`src/rtl/fetch_stage.sv`:
```
// rtl/fetch_stage.sv - RISC-V instruction fetch stage: PC, IF/ID register, redirect/stall/fault (optional FETCH_PERF_CNT_EN counters)
module fetch_stage #(
    parameter logic [31:0] RESET_PC = 32'h0000_0000,
    parameter logic [31:0] NOP_INST = 32'h0000_0013
) (
    input  logic        CLK,
    input  logic        RST_N,
    input  logic        STALL,
    input  logic        BRANCH_TAKEN,
    input  logic [31:0] BRANCH_TARGET,
    output logic [31:0] IMEM_PC,
    input  logic [31:0] IMEM_INST,
    output logic [31:0] IF_PC,
    output logic [31:0] IF_INST,
    output logic [31:0] IF_PC_PLUS4,
    output logic        IF_VALID,
    output logic        FETCH_FAULT
`ifdef FETCH_PERF_CNT_EN
    ,
    output logic [31:0] FETCH_COUNT,
    output logic [31:0] REDIRECT_COUNT
`endif
);

    typedef enum logic [1:0] {
        ST_BOOT  = 2'd0,
        ST_RUN   = 2'd1,
        ST_FAULT = 2'd2
    } state_t;

    state_t      state, state_n;
    logic [31:0] pc, pc_n;
    logic [31:0] if_pc_n, if_inst_n, if_pc_plus4_n;
    logic        if_valid_n, fault_n;
    logic        fetch_en, redirect_en;

    assign IMEM_PC = pc;

    always_comb begin
        state_n       = state;
        pc_n          = pc;
        if_pc_n       = IF_PC;
        if_inst_n     = IF_INST;
        if_pc_plus4_n = IF_PC_PLUS4;
        if_valid_n    = IF_VALID;
        fault_n       = FETCH_FAULT;
        fetch_en      = 1'b0;
        redirect_en   = 1'b0;
        case (state)
            ST_BOOT: begin
                if_inst_n  = NOP_INST;
                if_valid_n = 1'b0;
                state_n    = ST_RUN;
            end
            ST_RUN: begin
                if (BRANCH_TAKEN && (BRANCH_TARGET[1:0] != 2'b00)) begin
                    fault_n    = 1'b1;
                    if_inst_n  = NOP_INST;
                    if_valid_n = 1'b0;
                    state_n    = ST_FAULT;
                end else if (BRANCH_TAKEN) begin
                    // Redirect wins over stall; the word fetched this cycle is wrong-path.
                    pc_n        = BRANCH_TARGET;
                    if_inst_n   = NOP_INST;
                    if_valid_n  = 1'b0;
                    redirect_en = 1'b1;
                end else if (!STALL) begin
                    if_pc_n       = pc;
                    if_inst_n     = IMEM_INST;
                    if_pc_plus4_n = pc + 32'd4;
                    if_valid_n    = 1'b1;
                    pc_n          = pc + 32'd4;
                    fetch_en      = 1'b1;
                end
            end
            ST_FAULT: begin
                if_inst_n  = NOP_INST;
                if_valid_n = 1'b0;
                fault_n    = 1'b1;
            end
            default: begin
                state_n = ST_BOOT;
            end
        endcase
    end

    always_ff @(posedge CLK) begin
        if (!RST_N) begin
            state       <= ST_BOOT;
            pc          <= RESET_PC;
            IF_PC       <= 32'd0;
            IF_INST     <= NOP_INST;
            IF_PC_PLUS4 <= 32'd4;
            IF_VALID    <= 1'b0;
            FETCH_FAULT <= 1'b0;
        end else begin
            state       <= state_n;
            pc          <= pc_n;
            IF_PC       <= if_pc_n;
            IF_INST     <= if_inst_n;
            IF_PC_PLUS4 <= if_pc_plus4_n;
            IF_VALID    <= if_valid_n;
            FETCH_FAULT <= fault_n;
        end
    end

`ifdef FETCH_PERF_CNT_EN
    always_ff @(posedge CLK) begin
        if (!RST_N) begin
            FETCH_COUNT    <= 32'd0;
            REDIRECT_COUNT <= 32'd0;
        end else begin
            if (fetch_en) begin
                FETCH_COUNT <= FETCH_COUNT + 32'd1;
            end
            if (redirect_en) begin
                REDIRECT_COUNT <= REDIRECT_COUNT + 32'd1;
            end
        end
    end
`else
    logic unused_en;
    assign unused_en = fetch_en ^ redirect_en;
`endif

endmodule

```
`config.mk`:
```
export PLATFORM = ihp-sg13g2
export DESIGN_NAME = fetch_stage
export DESIGN_NICKNAME = d
export VERILOG_FILES = /design/src/rtl/fetch_stage.sv
export SDC_FILE = /design/constraint.sdc
export NUM_CORES = 1
export LEC_CHECK = 0
export ABC_AREA = 1
export BUFFER_PORTS_ARGS = -buffer_cell sg13g2_buf_2
export CORE_UTILIZATION = 30
export DETAILED_ROUTE_END_ITERATION = 8
export RECOVER_POWER = 50
export SKIP_CTS_REPAIR_TIMING = 1
export SLEW_MARGIN = 20
export SYNTH_ARGS = -nofsm -noshare
export SYNTH_HDL_FRONTEND = slang
export SYNTH_SLANG_ARGS = --single-unit
```
`constraint.sdc`:
```
create_clock -name CLK -period 3.4 [get_ports CLK]
set_input_delay 0 -clock CLK [delete_from_list [all_inputs] [get_ports CLK]]
set_output_delay 0 -clock CLK [all_outputs]
set_load 0.02 [all_outputs]
```
==> impl_metrics.env <==
export IMPL_synth_compound_area_share_pct=22.8
export IMPL_wl_um=28500
export IMPL_n_antenna_cell=0
export IMPL_layout_commonest_cell="buf_1"
export IMPL_rsz0062_at_grt="no"
export IMPL_synth_xor_area_share_pct=2.09
export IMPL_root_buffer="buf_8"
export IMPL_slew_violations=0
export IMPL_worst_setup_path_type="reg -> reg"
export IMPL_ys_ff_latch=130
export IMPL_synth_area_mm2=0.0111
export IMPL_crit_path_start_kind="flip-flop"
export IMPL_core_mm2=0.0363
export IMPL_total_power_w=0.00452
export IMPL_cts_inserted_buffers=49
export IMPL_ys_top_cells_by_area="dfrbpq_1, a21oi_1, o21ai_1"
export IMPL_initialDrtViolationCount=263
export IMPL_synth_comb_area_leader="compound AO/OA/AOI/OAI gates"
export IMPL_violations="max-fanout violations"
export IMPL_timing_fmax_mhz=356
export IMPL_dpl_hpwl_um=21500
export IMPL_min_period_over_period_pct=82.7
export IMPL_final_cell_mix="buf_1, dfrbpq_1, tiehi"
export IMPL_synthSimpleGateAreaFrac_pct=9.90
export IMPL_layout_drive_gt1_share_pct=11.4
export IMPL_yosysSeqAreaShare_pct=57.3
export IMPL_run_status="finished with violations"
export IMPL_max_vdd_ir_drop_uv=5470
export IMPL_crit_arrival_ns=3.05
export IMPL_ios=198
export IMPL_grtUsageTotal_pct=6.98
export IMPL_fillers=2186
export IMPL_yosysTopAreaCellShare_pct=57.3
export IMPL_port_buffers=197
export IMPL_drv_fanout=1
export IMPL_postRouteAntennaNets=0
export IMPL_tightest_slew_ns=0.446
export IMPL_fin_ws_ns=0.588
export IMPL_die_y_um=227
export IMPL_viasPerCell=5.15
export IMPL_clock_latency_ns=0.37
export IMPL_syn_to_final_growth_pct=46.5
export IMPL_yosysTopAreaCell="dfrbpq_1"
export IMPL_cts_sinks=130
export IMPL_dr_pass1_iters=6
export IMPL_nets=1204
export IMPL_hold_class="in -> reg"
export IMPL_final_cell_area_mm2=0.0163
export IMPL_grt_pass1_vias=5914
export IMPL_hold_viol=0
export IMPL_place_congestion=0.574
export IMPL_dieArea_mm2=0.0517
export IMPL_synth_cell_types=23
export IMPL_core_rowCount=50
export IMPL_grt_pass1_wl_um=41100
export IMPL_cp_data_required_time_ns=3.64
export IMPL_path_max_fanout=7
export IMPL_cellLeakagePower_nw=1350
export IMPL_cts_tree="done"
export IMPL_clk_pin_slew_ns=0.02
export IMPL_min_period_ns=2.81
export IMPL_placed_area_mm2=0.0139
export IMPL_yosys_warnings=1
export IMPL_syn_area_per_cell_um2=16.5
export IMPL_clk_path_buf_depth=3
export IMPL_drc=0
export IMPL_setup_viol=0
export IMPL_start_util_pct=30.6
export IMPL_synthCells=674
export IMPL_final_util_pct=44.9
export IMPL_skew_ns=0.00862
export IMPL_endpoint_kind="flip-flop"
export IMPL_slew_headroom_pct=82.2
export IMPL_vias=5856
export IMPL_dp_slack_ns=0.570
export IMPL_cts_max_level=5
export IMPL_grt_max_degree=17
export IMPL_cellPowerDensity_mw_per_mm2=278
export IMPL_antenna_found_initial=0
export IMPL_taps=0
export IMPL_maxCapViolCount=0
export IMPL_die_x_um=227
export IMPL_synth_mux_area_share_pct=0
export IMPL_wl_per_cell_um=25.1
export IMPL_grt_ovfl_total=0
export IMPL_finalSetupTns_ns=0
-- report_power, final --
part / switching (W) / internal [W] / total [W]
logic: 0.000216 / 0.000138 / 0.000354
clock network: 0.000568 / 0.00139 / 0.00196
registers: 0.0000360 / 0.00217 / 0.00220
total: 0.000820 / 0.00370 / 0.00452
-- cell usage after synthesis --
cell type and instances:
a21o_1 16, a21oi_1 121, a21oi_2 2, a221oi_1 8
a22oi_1 7, and2_1 4, buf_1 47, buf_4 1
buf_8 4, dfrbpq_1 130, inv_1 74, inv_4 1
nand2_1 45, nand2_2 4, nand3_1 6, nand4_1 10
nor2_1 53, nor2b_1 2, nor3_1 5, nor3_2 5
o21ai_1 112, tiehi 1, xnor2_1 16
-- per-layer routing --
| metal | vias up | wire length (um) | global-route usage, % |
|---|---|---|---|
| Metal1 | 3174 | - | - |
| Metal2 | 2593 | 14100 | 15.3 |
| Metal3 | 89 | 14000 | 12.8 |
| Metal4 | 0 | 465 | 0.00846 |
| Metal5 | - | 0 | 0 |
-- sequential cells by signal (all words and copies together), names as in the netlist --
name and cells:
IF_VALID 1, state 2, FETCH_FAULT 1, IMEM_PC 32
IF_PC 32, IF_INST 32, IF_PC_PLUS4 30
-- final timing paths --
check / from / to / slack [ns] / depth (start not counted)
hold reg to reg: IMEM_PC[1] / IMEM_PC[1] / 0.29 / 2
setup reg to reg: IMEM_PC[2] / IMEM_PC[30] / 0.59 / 15
setup / recovery: IMEM_PC[2] / IMEM_PC[30] / 0.59 / 15
hold / removal: STALL / IF_PC[28] / 0.02 / 3
-- area by class of cell --
| class | instances | area, um2 | share of cell area, % |
|---|---|---|---|
| Multi-Input combinational cell | 416 | 3870 | 23.8 |
| Timing Repair Buffer | 334 | 3160 | 19.4 |
| Sequential cell | 130 | 6370 | 39.1 |
| Clock inverter | 2 | 10.9 | 0.0669 |
| Clock buffer | 49 | 1500 | 9.24 |
| Tie cell | 130 | 943 | 5.80 |
| Inverter | 75 | 414 | 2.54 |
-- metrics by stage --
step	hold slack, ns	instances
after floorplan	0.111	803
after global placement	0.192	1017
after detailed placement	0.192	1017
after CTS	-0.196	1068
after global routing	0.0275	1136
final	0.0222	1136
-- critical path, cell delays in order, from the launching register on --
cell	delay, ns
dfrbpq_1	0.25
nand3_1	0.17
nor3_2	0.18
nand4_1	0.25
nor3_2	0.20
nand4_1	0.21
nor3_2	0.17
nand4_1	0.21
nor3_2	0.18
nand4_1	0.22
nor3_2	0.23
nand3_1	0.17
nand2_1	0.10
nand2_2	0.06
nand2_2	0.04
a21oi_2	0.04
-- kinds of logic (layout without fill, tap and decap cells) --
group	after synthesis	in the layout
flip-flops	130	130
buffers and inverters	127	460
AND/OR/NAND/NOR	134	134
other	1	130
AO/OA/AOI/OAI	266	266
XOR/XNOR	16	16
No activity file was read; power rests on OpenSTA's default activity.
